## src/rtl/macro_fifo4_ptrq_if.sv

```systemverilog
`default_nettype none
// ============================================================================
//  Module   : macro_fifo4_ptrq_if
//  Purpose  : Valid/ready handshake bundle for the 4-entry pointer FIFO.
//             Write side: i_valid / i_ready / i_data.
//             Read side : o_valid / o_ready / o_data, plus o_count occupancy.
//  Modports : master - producer/consumer side (drives i_valid, i_data, o_ready)
//             slave  - FIFO side (drives i_ready, o_valid, o_data, o_count)
//  Revision : 1.0 - initial release
// ============================================================================
interface macro_fifo4_ptrq_if #(
  parameter int WIDTH = 32
);
  logic             i_valid;
  logic             i_ready;
  logic [WIDTH-1:0] i_data;
  logic             o_valid;
  logic             o_ready;
  logic [WIDTH-1:0] o_data;
  logic [2:0]       o_count;

  modport master (
    output i_valid, i_data, o_ready,
    input  i_ready, o_valid, o_data, o_count
  );

  modport slave (
    input  i_valid, i_data, o_ready,
    output i_ready, o_valid, o_data, o_count
  );
endinterface
`default_nettype wire

```

## src/rtl/macro_fifo4_ptrq.sv

```systemverilog
`default_nettype none
// ============================================================================
//  Module   : macro_rom_incr2
//  Purpose  : 2-bit wrapping increment table. q = a+1 mod 4, c = 1 on 3->0.
//  Ports    : a (in, 2) current pointer; q (out, 2) next pointer;
//             c (out, 1) wrap carry
//  Revision : 1.0 - initial release
// ============================================================================
module macro_rom_incr2 (
  input  logic [1:0] a,
  output logic [1:0] q,
  output logic       c
);
  always_comb begin
    q = 2'd0;
    c = 1'b0;
    case (a)
      2'd0: begin q = 2'd1; c = 1'b0; end
      2'd1: begin q = 2'd2; c = 1'b0; end
      2'd2: begin q = 2'd3; c = 1'b0; end
      default: begin q = 2'd0; c = 1'b1; end
    endcase
  end
endmodule

// ============================================================================
//  Module   : macro_fifo4_ptrq
//  Purpose  : 4-entry synchronous FIFO with 2-bit wrapping pointers plus a
//             wrap bit per pointer to tell full from empty. Combinational
//             read of the head entry, no bypass.
//  Ports    : clk    (in)  rising-edge clock
//             resetn (in)  synchronous active-low reset
//             bus    (slave modport) i_valid/i_ready/i_data write side,
//                    o_valid/o_ready/o_data read side, o_count occupancy
//  Revision : 1.0 - initial release
// ============================================================================
module macro_fifo4_ptrq #(
  parameter int WIDTH = 32
) (
  input  wire                 clk,
  input  wire                 resetn,
  macro_fifo4_ptrq_if.slave   bus
);
  logic [1:0]       r_wptr;
  logic [1:0]       r_rptr;
  logic             r_wwrap;
  logic             r_rwrap;
  logic [2:0]       r_cnt;
  logic [WIDTH-1:0] r_mem [0:3];

  logic [1:0]       w_wq;
  logic             w_wc;
  logic [1:0]       w_rq;
  logic             w_rc;
  logic             w_empty;
  logic             w_full;
  logic             w_push;
  logic             w_pop;
  logic [2:0]       w_occ;

  macro_rom_incr2 u_wincr (.a(r_wptr), .q(w_wq), .c(w_wc));
  macro_rom_incr2 u_rincr (.a(r_rptr), .q(w_rq), .c(w_rc));

  // Equal pointers mean empty or full; the wrap bits break the tie.
  assign w_empty = (r_wptr == r_rptr) && (r_wwrap == r_rwrap);
  assign w_full  = (r_wptr == r_rptr) && (r_wwrap != r_rwrap);

  // Flags come only from registered state, so handshakes never loop back.
  assign bus.i_ready = !w_full;
  assign bus.o_valid = !w_empty;
  assign bus.o_data  = r_mem[r_rptr];
  assign bus.o_count = r_cnt;

  assign w_push = bus.i_valid && !w_full;
  assign w_pop  = bus.o_ready && !w_empty;

  // Occupancy implied by the pointers; must always match the counter.
  assign w_occ = {r_wwrap ^ r_rwrap, r_wptr} - {1'b0, r_rptr};

  always_ff @(posedge clk) begin
    if (!resetn) begin
      r_wptr  <= 2'd0;
      r_rptr  <= 2'd0;
      r_wwrap <= 1'b0;
      r_rwrap <= 1'b0;
      r_cnt   <= 3'd0;
    end else begin
      if (w_push) begin
        r_wptr  <= w_wq;
        r_wwrap <= r_wwrap ^ w_wc;
      end
      if (w_pop) begin
        r_rptr  <= w_rq;
        r_rwrap <= r_rwrap ^ w_rc;
      end
      case ({w_push, w_pop})
        2'b10:   r_cnt <= r_cnt + 3'd1;
        2'b01:   r_cnt <= r_cnt - 3'd1;
        default: r_cnt <= r_cnt;
      endcase
    end
  end

  // Storage is deliberately left out of reset.
  always_ff @(posedge clk) begin
    if (resetn && w_push) begin
      r_mem[r_wptr] <= bus.i_data;
    end
  end

  a_cnt_matches_ptrs: assert property (
    @(posedge clk) disable iff (!resetn) r_cnt == w_occ
  );
endmodule
`default_nettype wire

```

## src/flat_wrapper.sv

```systemverilog
// flat-port wrapper written by rule: the top's interface ports become plain ports
module macro_fifo4_ptrq_flat 
#(
  parameter int WIDTH = 32
)
  (clk, resetn, bus_i_valid, bus_i_data, bus_o_ready, bus_i_ready, bus_o_valid, bus_o_data, bus_o_count);
  macro_fifo4_ptrq_if #(.WIDTH(WIDTH)) bus_i ();
  input  wire clk;
  input  wire resetn;
  input wire logic [$bits(bus_i.i_valid)-1:0] bus_i_valid;
  input wire logic [$bits(bus_i.i_data)-1:0] bus_i_data;
  input wire logic [$bits(bus_i.o_ready)-1:0] bus_o_ready;
  output wire logic [$bits(bus_i.i_ready)-1:0] bus_i_ready;
  output wire logic [$bits(bus_i.o_valid)-1:0] bus_o_valid;
  output wire logic [$bits(bus_i.o_data)-1:0] bus_o_data;
  output wire logic [$bits(bus_i.o_count)-1:0] bus_o_count;
  assign bus_i.i_valid = bus_i_valid;
  assign bus_i.i_data = bus_i_data;
  assign bus_i.o_ready = bus_o_ready;
  assign bus_i_ready = bus_i.i_ready;
  assign bus_o_valid = bus_i.o_valid;
  assign bus_o_data = bus_i.o_data;
  assign bus_o_count = bus_i.o_count;
  macro_fifo4_ptrq #(.WIDTH(WIDTH)) u_core (.clk(clk), .resetn(resetn), .bus(bus_i));
endmodule
```

## config.mk

```make
export PLATFORM = ihp-sg13g2
export DESIGN_NAME = macro_fifo4_ptrq_flat
export DESIGN_NICKNAME = d
export VERILOG_FILES = /design/src/rtl/macro_fifo4_ptrq_if.sv /design/src/rtl/macro_fifo4_ptrq.sv /design/src/flat_wrapper.sv
export SDC_FILE = /design/constraint.sdc
export NUM_CORES = 1
export LEC_CHECK = 0
export ABC_AREA = 1
export BUFFER_PORTS_ARGS = -buffer_cell sg13g2_buf_4
export CELL_PAD_IN_SITES_DETAIL_PLACEMENT = 1
export CELL_PAD_IN_SITES_GLOBAL_PLACEMENT = 1
export CORE_MARGIN = 22
export CORE_UTILIZATION = 50
export CTS_CLUSTER_DIAMETER = 30
export DETAILED_ROUTE_END_ITERATION = 7
export GPL_TIMING_DRIVEN = 0
export PLACE_DENSITY_LB_ADDON = 0.1
export SETUP_SLACK_MARGIN = 0.15
export SYNTH_ARGS = -nofsm -noshare
export SYNTH_HDL_FRONTEND = slang
export SYNTH_SLANG_ARGS = --single-unit
```

## constraint.sdc

```tcl
create_clock -name clk -period 3.24 [get_ports clk]
set_clock_uncertainty 0.15 [all_clocks]
set_input_delay 0.648 -clock clk [delete_from_list [all_inputs] [get_ports clk]]
set_output_delay 0.648 -clock clk [all_outputs]
set_load 0.02 [all_outputs]
```

==> metrics.json, run 1 <==
{
  "finalWorstPathRequiredPeriod_ps": 2508,
  "power_density_nw_per_um2": 377.6,
  "share_clk_of_total_power": 0.357,
  "antenna_cells": 0,
  "yosys.area.top_type": "sg13g2_dfrbpq_1",
  "drc_errors": 0,
  "outcome": "complete, but fails checks",
  "power.share.switching": 0.2136,
  "post_synth_num_cell_types": 21,
  "num-fill-cells": 1495,
  "unrepaired_setup_endpoints_after_global_routing": "false",
  "num_vias": 5983,
  "cts_post_setup_buffers_inserted": 0,
  "die_h_microns": 196.8,
  "worst_setup_hold_path_clk_slew_ps": 20,
  "cts_inserted_buffers": 49,
  "routed_len_inst_microns": 30.02,
  "synth_top_cells_by_area": "sg13g2_dfrbpq_1 58%, sg13g2_nand2_1 12%, sg13g2_o21ai_1 10%, sg13g2_a21oi_1 5.4%, sg13g2_a22oi_1 3.0%",
  "report.final.setup_viol": 0,
  "synth.mux.area_fraction": 0,
  "worstMarginPinSlew_ps": 337.4,
  "clock-root-buffer": "sg13g2_buf_8",
  "maxSlewHeadroom": 0.8654,
  "route.antenna.remaining_nets": 0,
  "worst_path_largest_cell_delay_ps": 250,
  "pwr-share-seq": 0.503,
  "routabilityCongestion": 0.5187,
  "power_report.internal_total_mw": 4.636,
  "num-nets-final": 1042,
  "numPortBuffers": 71,
  "type_of_origin_of_the_critical_path": "flip-flop",
  "timing.critical_path.mode_cell": "sg13g2_buf_1",
  "finalCritPeriodShare": 0.7741,
  "crit_required_ps": 2440,
  "tritoncts_clock_tree": "done",
  "worst_path_dominant_cell_family": "buffers and inverters",
  "post-synth-top-area-fraction": 0.5836,
  "share_of_the_synthesized_area_in_compound_gates_ao_oa_aoi_oai": 0.1860,
  "multiInputGateArea_sq_um": 3946,
  "dp.final_hpwl_mm": 21.98,
  "grt_start_max_net_pins": 17,
  "grt_antenna_before_repair": 0,
  "synth_commonest_cells": "199 x sg13g2_nand2_1, 139 x sg13g2_dfrbpq_1, 132 x sg13g2_o21ai_1",
  "cts.repair.resized": 0,
  "switching_power_mw": 1.259,
  "power.combinational.fraction": 0.140,
  "fin_ws_ps": 732.0,
  "instances_no_fill": 1015,
  "min-delay-path-class": "reg -> reg",
  "fanout_violations": 1,
  "dieWidth_microns": 196.8,
  "postLayoutCoreUtil": 0.6765,
  "netlist_area_sq_um": 11670,
  "area_of_the_placeable_core_sq_um": 23080,
  "die_area_sq_um": 38720,
  "crit_buf_inv": 5,
  "dominant_combinational_cell_family_by_area_after_synthesis": "compound AO/OA/AOI/OAI gates",
  "ys_seq_elements": 139,
  "failing_checks": "fanout limit",
  "power.ir.vdd_worst_v": 0.005737,
  "final.hold.worst_slack_ps": 140.4,
  "final_max_slew_viol_count": 0,
  "syn2layout_area_growth_pct": 33.80,
  "routed_wl_mm": 30.48,
  "cell_chain_critical_path": "buf_1 -> buf_1 -> buf_1 -> buf_1 -> a21oi_1 -> a22oi_1 -> buf_4",
  "crit_path_top_delay_cell": "sg13g2_buf_1",
  "critical_path.reg2reg.startpoint": "u_core.r_wptr[1]$_SDFFE_PN0P_",
  "grt_pass1_wl_mm": 46.52,
  "first_global_vias": 6304,
  "postSynthAreaPerCell_sq_um": 16.72,
  "fmax_ghz": 0.3987,
  "number_of_cells_after_detailed_placement": 955,
  "cts.path.max_buffers": 3,
  "timing.max_cap.violations": 0,
  "ioPinCount": 73,
  "synth_simple_gate_area_frac": 0.1434,
  "post_drt_via_cell_ratio": 5.895,
  "rows": 40,
  "hold_buffers": 0,
  "detailedPlace.worstSlack_ps": 1026,
  "starting_density": 0.5056,
  "worst_skew_pair.late_latency_ps": 360,
  "first_pass_iters": 5,
  "h-tree-depth": 5,
  "worst_setup_path_end_kind": "primary output",
  "clock_sink_count": 139,
  "synth_warnings": 1,
  "min-delay-start": "u_core.r_mem[2][9]$_DFFE_PP_",
  "yosys_most_used_dff": "sg13g2_dfrbpq_1",
  "grtUsageTotal": 0.1070,
  "register_area_sq_um": 6809,
  "synthXorXnorAreaFrac": 0.008709,
  "setup-tns-final_ps": 0,
  "leakage_nw": 464.0,
  "grt.overflow.total": 0,
  "initialDrtViolationCount": 372,
  "synth_most_common_cell": "sg13g2_nand2_1",
  "post_synthesis_instance_total": 698,
  "well_tap_count": 0,
  "critPathArrivalTime_ps": 1710,
  "timing.final.hold_violations": 0,
  "drive_gt1_frac": 0.1488,
  "critical_path.max_fanout": 8,
  "timing.setup.critical_path_class": "reg -> out",
  "synth_sequential_area_ratio": 0.5836
}
sequential cells by signal (all words and copies together), names as in the netlist, named ones only:
register and count:
u_core.bus.o_count 3, u_core.r_mem 128, u_core.r_rptr 2, u_core.r_rwrap 1, u_core.r_wptr 2, u_core.r_wwrap 1
worst register-to-register path, stage delays in order, from the launching register on:
cell and delay, ps:
sg13g2_dfrbpq_1 240, sg13g2_xnor2_1 150, sg13g2_nand3_1 160, sg13g2_nand2_2 110, sg13g2_nor2_2 80, sg13g2_nand3_1 60, sg13g2_buf_4 120, sg13g2_buf_1 290
sg13g2_buf_8 160, sg13g2_buf_1 200, sg13g2_nand2_1 120, sg13g2_o21ai_1 60
power by group through the flow:
stage	registers [mW]	logic, mW	clock network, mW
6_report	2.96	0.825	2.11
5_1_grt	2.99	0.914	2.21
4_1_cts	2.96	0.827	2.12
3_5_place_dp	2.97	0.805	0
3_3_place_gp	2.95	0.749	0
2_1_floorplan	2.93	0.461	0
stage by stage:
step | area, sq um | power [mW]
after global placement | 13700 | 3.704
after global routing | 15610 | 6.114
after CTS | 15610 | 5.911
after floorplan | 12670 | 3.392
after detailed placement | 14050 | 3.777
final | 15610 | 5.895
cells in the final DEF (no fill, tap or decap):
cell,netlist,layout
sg13g2_tiehi,1,139
sg13g2_xor2_1,2,2
sg13g2_o21ai_1,132,132
sg13g2_inv_1,43,54
sg13g2_nor2_2,1,1
sg13g2_nor2b_1,6,6
sg13g2_buf_4,11,82
sg13g2_nor3_1,5,5
sg13g2_buf_2,6,6
sg13g2_xnor2_1,5,5
sg13g2_a21oi_1,69,69
sg13g2_nand2b_1,1,1
sg13g2_nor2_1,6,6
sg13g2_buf_16,1,17
sg13g2_dfrbpq_1,139,139
sg13g2_buf_1,21,69
sg13g2_buf_8,11,44
sg13g2_a22oi_1,32,32
sg13g2_nand2_1,199,199
sg13g2_nand2_2,1,1
sg13g2_nand3_1,6,6
area by class of cell:
type	instances	area share
plain buffers	50	0.04300
tie cells	139	0.06461
multi-input cells	465	0.2528
clock buffers	49	0.09634
flip-flops and latches	139	0.4361
inverters	43	0.01499
clock inverters	11	0.003835
repair buffers	119	0.08832
layer usage:
metal	wire length, microns	track usage
Metal4	1388	0.002649
Metal5	17	0
Metal2	16490	0.2813
Metal3	12580	0.1586
path summary, 6_finish.rpt:
kind                                       end  slack [ps]  depth (start not counted)
hold reg to reg   u_core.r_mem[2][9]$_DFFE_PP_         140                          2
setup / recovery                bus_o_data[26]         730                          7
setup reg to reg  u_core.r_mem[1][0]$_DFFE_PP_        1200                         11
hold / removal    u_core.r_mem[2][9]$_DFFE_PP_         140                          2
kinds of logic after synthesis:
family | count (synthesis)
XOR/XNOR | 7
AND/OR/NAND/NOR | 225
other | 1
AO/OA/AOI/OAI | 233
buffers and inverters | 93
flip-flops | 139
Note: power is estimated with default switching activity, not from simulation.
==> run 2: changes to the inputs <==
- CORE_UTILIZATION: 50 -> 47
- clock period: 3.24 -> 2.4 ns (I/O delays scaled with it)
==> metrics.json, run 2 (synthesized netlist as in run 1, its figures left out) <==
{
  "outcome": "complete, but fails checks",
  "failing_checks": "fanout limit",
  "fanout_violations": 1,
  "critical_path.reg2reg.startpoint": "u_core.r_wptr[1]$_SDFFE_PN0P_",
  "dp.final_hpwl_mm": 22.01,
  "routed_wl_mm": 30.19,
  "critical_path.max_fanout": 8,
  "antenna_cells": 0,
  "initialDrtViolationCount": 329,
  "grt_pass1_wl_mm": 45.78,
  "finalCritPeriodShare": 0.9097,
  "drc_errors": 0,
  "well_tap_count": 0,
  "largest_register": "u_core.r_mem",
  "reg2reg_to": "u_core.r_mem[3][20]$_DFFE_PP_",
  "most-common-layout-cells": "199 x sg13g2_nand2_1, 139 x sg13g2_dfrbpq_1, 139 x sg13g2_tiehi, 132 x sg13g2_o21ai_1, 88 x sg13g2_buf_4",
  "grtUsageTotal": 0.1018,
  "first_global_vias": 6241,
  "ioPinCount": 73,
  "worst_setup_hold_path_clk_slew_ps": 20,
  "leakage_nw": 546.9,
  "worst_skew_pair.late_latency_ps": 370,
  "rows": 41,
  "maxSlewHeadroom": 0.8619,
  "power.ir.vdd_worst_v": 0.007832,
  "route.antenna.remaining_nets": 0,
  "crit_required_ps": 1770,
  "multiInputGateArea_sq_um": 3946,
  "largest_register_ffs": 128,
  "numPortBuffers": 71,
  "hold_buffers": 0,
  "timing.max_cap.violations": 0,
  "grt_start_max_net_pins": 17,
  "r2r.worst_path.cells": 12,
  "starting_density": 0.4782,
  "final.hold.worst_slack_ps": 138.3,
  "die_area_sq_um": 40630,
  "cts.path.max_buffers": 3,
  "grt.overflow.total": 0,
  "share_clk_of_total_power": 0.357,
  "mostFrequentLayoutCell": "sg13g2_nand2_1",
  "syn2layout_area_growth_pct": 34.35,
  "type_of_origin_of_the_critical_path": "flip-flop",
  "num_vias": 5820,
  "dieWidth_microns": 201.6,
  "timing.final.hold_violations": 0,
  "timing.critical_path.mode_cell": "sg13g2_buf_2",
  "dpl_cell_area_sq_um": 14050,
  "worst_path_largest_cell_delay_ps": 190,
  "die_h_microns": 201.6,
  "clock-root-buffer": "sg13g2_buf_8",
  "design_area_sq_um": 15680,
  "fmax_ghz": 0.4580,
  "num-fill-cells": 1597,
  "clock_sink_count": 139,
  "grt_antenna_before_repair": 0,
  "power_report.internal_total_mw": 6.271,
  "hold_path_end": "u_core.r_mem[2][12]$_DFFE_PP_",
  "worstMarginPinSlew_ps": 346.4,
  "area_of_the_placeable_core_sq_um": 24400,
  "min-delay-path-class": "reg -> reg",
  "whs_path_depth": 2,
  "setup-tns-final_ps": 0,
  "pwr-share-seq": 0.501,
  "report.final.setup_viol": 0,
  "routabilityCongestion": 0.5108,
  "cell_chain_critical_path": "inv_1 -> buf_2 -> buf_1 -> buf_2 -> nand2_1 -> a22oi_1 -> buf_4",
  "critPathArrivalTime_ps": 1550,
  "worst_setup_path_end_kind": "primary output",
  "h-tree-depth": 5,
  "power.combinational.fraction": 0.142,
  "num-nets-final": 1042,
  "register_area_sq_um": 6809,
  "routed_len_inst_microns": 29.74,
  "tritoncts_clock_tree": "done",
  "first_pass_iters": 5,
  "cts_inserted_buffers": 49,
  "switching_power_mw": 1.707,
  "setup.reg_to_reg.worst_slack_ps": 370,
  "crit_path_top_delay_cell": "sg13g2_dfrbpq_1",
  "post_drt_via_cell_ratio": 5.734,
  "finalWorstPathRequiredPeriod_ps": 2183,
  "min-delay-start": "u_core.r_mem[2][12]$_DFFE_PP_",
  "power_density_nw_per_um2": 509.0,
  "unrepaired_setup_endpoints_after_global_routing": "true",
  "timing.setup.critical_path_class": "reg -> out",
  "power.share.switching": 0.2140,
  "drive_gt1_frac": 0.1655,
  "final_max_slew_viol_count": 0
}
-- run 2: worst max-delay path: cells and delay by family (launching register included) --
kind | cells | cell delay [ps]
buf+inv | 5 | 740
flops | 1 | 190
compound gates | 1 | 170
simple gates | 1 | 90
-- run 2: power groups by stage --
| stage | clock (mW) | combinational, mW | sequential (mW) |
|---|---|---|---|
| after global routing | 2.98 | 1.25 | 4.03 |
| after floorplan | 0 | 0.622 | 3.96 |
| after global placement | 0 | 1.01 | 3.99 |
| final | 2.85 | 1.13 | 4.00 |
| after detailed placement | 0 | 1.09 | 4.01 |
| after CTS | 2.86 | 1.13 | 4.00 |
-- run 2: per-stage QoR --
stage          utilization  total power, mW  worst slack [ps]  cells
2_1_floorplan            -            4.579             962.3    836
3_3_place_gp        0.5615            5.003             658.3    907
3_5_place_dp        0.5758            5.098             314.4    955
4_1_cts             0.6408            7.981             140.8   1015
5_1_grt             0.6425            8.262             125.5   1015
6_report            0.6425            7.979             216.8   1015
-- run 2: metal layers --
metal | global-route usage | wire [microns] | share of wire | up-vias
Metal5 | 0 | 13 | 0.00043 | -
Metal4 | 0 | 791 | 0.026 | 2
Metal3 | 0.1547 | 12830 | 0.43 | 113
Metal2 | 0.2649 | 16550 | 0.55 | 2778
Metal1 | - | - | - | 2927
-- run 2: worst max path at each step --
| stage | start | endpoint | slack, ps | depth (start not counted) |
|---|---|---|---|---|
| floorplan | resetn | u_core.r_mem[0][12]$_DFFE_PP_ | 960 | 7 |
| global placement | flip-flop | bus_o_data[30] | 660 | 5 |
| detailed placement | resetn | u_core.r_mem[0][14]$_DFFE_PP_ | 310 | 9 |
| CTS | flip-flop | bus_o_data[30] | 140 | 7 |
| global route | flip-flop | bus_o_data[30] | 130 | 7 |
| finish | flip-flop | bus_o_data[30] | 220 | 7 |
-- run 2: area by class of cell --
type,count,area share
clock inverters,11,0.003819
tie cells,139,0.06435
flip-flops and latches,139,0.4344
inverters,43,0.01493
plain buffers,50,0.04294
repair buffers,119,0.09190
clock buffers,49,0.09595
multi-input cells,465,0.2517
-- run 2: timing repair --
| action | 4_1_cts | 5_1_grt |
|---|---|---|
| setup buffers | 0 | 0 |
| endpoints found under the hold margin | 0 | 0 |
| setup endpoints to repair | 21 | 29 |
| resized for setup | 12 | 11 |
==> run 3: changes to the inputs <==
- CORE_UTILIZATION: 47 -> 42
- clock period: 2.4 -> 2 ns (I/O delays scaled with it)
==> metrics.json, run 3 (synthesized netlist as in run 1, its figures left out) <==
{
  "outcome": "complete, but fails checks",
  "failing_checks": "fanout limit",
  "syn2layout_area_growth_pct": 40.97,
  "tritoncts_clock_tree": "done",
  "critical_path.max_fanout": 8,
  "first_pass_iters": 4,
  "cts_inserted_buffers": 49,
  "dp.final_hpwl_mm": 22.45,
  "fmax_ghz": 0.5417,
  "dpl_cell_area_sq_um": 14050,
  "min-delay-path-class": "in -> reg",
  "worstMarginPinSlew_ps": 291.3,
  "well_tap_count": 0,
  "clock_sink_count": 139,
  "worst_path_dominant_cell_family": "buffers and inverters",
  "largest_register": "u_core.r_mem",
  "maxSlewHeadroom": 0.8838,
  "post_drt_via_cell_ratio": 5.705,
  "cell_chain_critical_path": "buf_4 -> inv_2 -> buf_8 -> buf_8 -> a21oi_1 -> a22oi_1 -> buf_4",
  "crit_path_top_delay_cell": "sg13g2_dfrbpq_1",
  "mostFrequentLayoutCell": "sg13g2_nand2_1",
  "rows": 43,
  "switching_power_mw": 2.084,
  "share_clk_of_total_power": 0.351,
  "setup-tns-final_ps": 0,
  "ioPinCount": 73,
  "power_density_nw_per_um2": 594.1,
  "final_max_slew_viol_count": 0,
  "finalCritPeriodShare": 0.9231,
  "cts.path.max_buffers": 3,
  "report.final.setup_viol": 0,
  "power.share.switching": 0.2132,
  "postLayoutCoreUtil": 0.6076,
  "h-tree-depth": 5,
  "leakage_nw": 697.0,
  "routed_wl_mm": 30.88,
  "detailedPlace.worstSlack_ps": -5.915,
  "unrepaired_setup_endpoints_after_global_routing": "true",
  "worst_setup_hold_path_clk_slew_ps": 30,
  "power.combinational.fraction": 0.158,
  "num-nets-final": 1045,
  "num_vias": 5808,
  "crit_buf_inv": 5,
  "number_of_cells_after_detailed_placement": 955,
  "grt_pass1_wl_mm": 45.82,
  "drive_gt1_frac": 0.2210,
  "routed_len_inst_microns": 30.33,
  "first_global_vias": 6241,
  "drc_errors": 0,
  "die_h_microns": 210.7,
  "most-common-layout-cells": "199 x sg13g2_nand2_1, 139 x sg13g2_tiehi, 138 x sg13g2_dfrbpq_1, 132 x sg13g2_o21ai_1, 91 x sg13g2_buf_4",
  "grt_start_max_net_pins": 17,
  "grtUsageTotal": 0.09171,
  "timing.final.hold_violations": 0,
  "final.hold.worst_slack_ps": 108.4,
  "dieWidth_microns": 210.7,
  "fin_ws_ps": 153.9,
  "routabilityCongestion": 0.5343,
  "worst_skew_pair.late_latency_ps": 370,
  "numPortBuffers": 71,
  "worst_setup_path_end_kind": "primary output",
  "crit_required_ps": 1450,
  "starting_density": 0.4310,
  "pwr-share-seq": 0.491,
  "fanout_violations": 1,
  "largest_register_ffs": 128,
  "grt.overflow.total": 0,
  "finalWorstPathRequiredPeriod_ps": 1846,
  "timing.setup.critical_path_class": "reg -> out",
  "initialDrtViolationCount": 284,
  "type_of_origin_of_the_critical_path": "flip-flop",
  "hold_buffers": 0,
  "critPathArrivalTime_ps": 1300,
  "power_report.internal_total_mw": 7.688,
  "post-layout-total-power_mw": 9.772,
  "antenna_cells": 0,
  "worst_path_largest_cell_delay_ps": 170,
  "area_of_the_placeable_core_sq_um": 27070,
  "power.ir.vdd_worst_v": 0.007126,
  "timing.max_cap.violations": 0,
  "route.antenna.remaining_nets": 0,
  "instances_no_fill": 1018,
  "die_area_sq_um": 44390,
  "grt_antenna_before_repair": 0,
  "clock-root-buffer": "sg13g2_buf_8",
  "design_area_sq_um": 16450
}
run 3: worst min-delay path, stage by stage:
cell and delay, ps:
sg13g2_buf_4 60, sg13g2_inv_1 70, sg13g2_o21ai_1 70
run 3: layout make-up:
type / count / area (sq um)
Buffer: 50 / 930.8
Multi-Input combinational cell: 465 / 3984
Clock buffer: 49 / 1504
Timing Repair Buffer: 122 / 1909
Clock inverter: 11 / 59.88
Tie cell: 139 / 1009
Inverter: 43 / 241.3
Sequential cell: 139 / 6811
Fill cell: 1733 / 10620
run 3: path summary, 6_finish.rpt:
| kind | startpoint | depth (start not counted) | to | slack, ps |
|---|---|---|---|---|
| setup / recovery | flip-flop | 7 | bus_o_data[30] | 150 |
| hold / removal | bus_i_data[7] | 3 | u_core.r_mem[3][7]$_DFFE_PP_ | 110 |
| setup reg to reg | u_core.r_wptr[1]$_SDFFE_PN0P_ | 12 | u_core.r_mem[3][11]$_DFFE_PP_ | 270 |
| hold reg to reg | u_core.r_mem[0][29]$_DFFE_PP_ | 2 | u_core.r_mem[0][29]$_DFFE_PP_ | 140 |
run 3: what timing repair did:
| action | 4_1_cts | 5_1_grt |
|---|---|---|
| resized for setup | 95 | 49 |
| pin swaps | 6 | 8 |
| endpoints found under the setup margin | 129 | 142 |
| setup buffers | 0 | 3 |
run 3: power groups by stage:
stage	clock, mW	combinational (mW)	sequential [mW]
2_1_floorplan	0	0.746	4.75
3_3_place_gp	0	1.23	4.79
3_5_place_dp	0	1.32	4.81
4_1_cts	3.45	1.45	4.79
5_1_grt	3.59	1.69	4.84
6_report	3.43	1.54	4.80
run 3: metal layers:
layer	routed length, microns	track usage
Metal2	16520	0.2313
Metal3	13240	0.1432
Metal4	1119	0.002495
Metal5	0	0
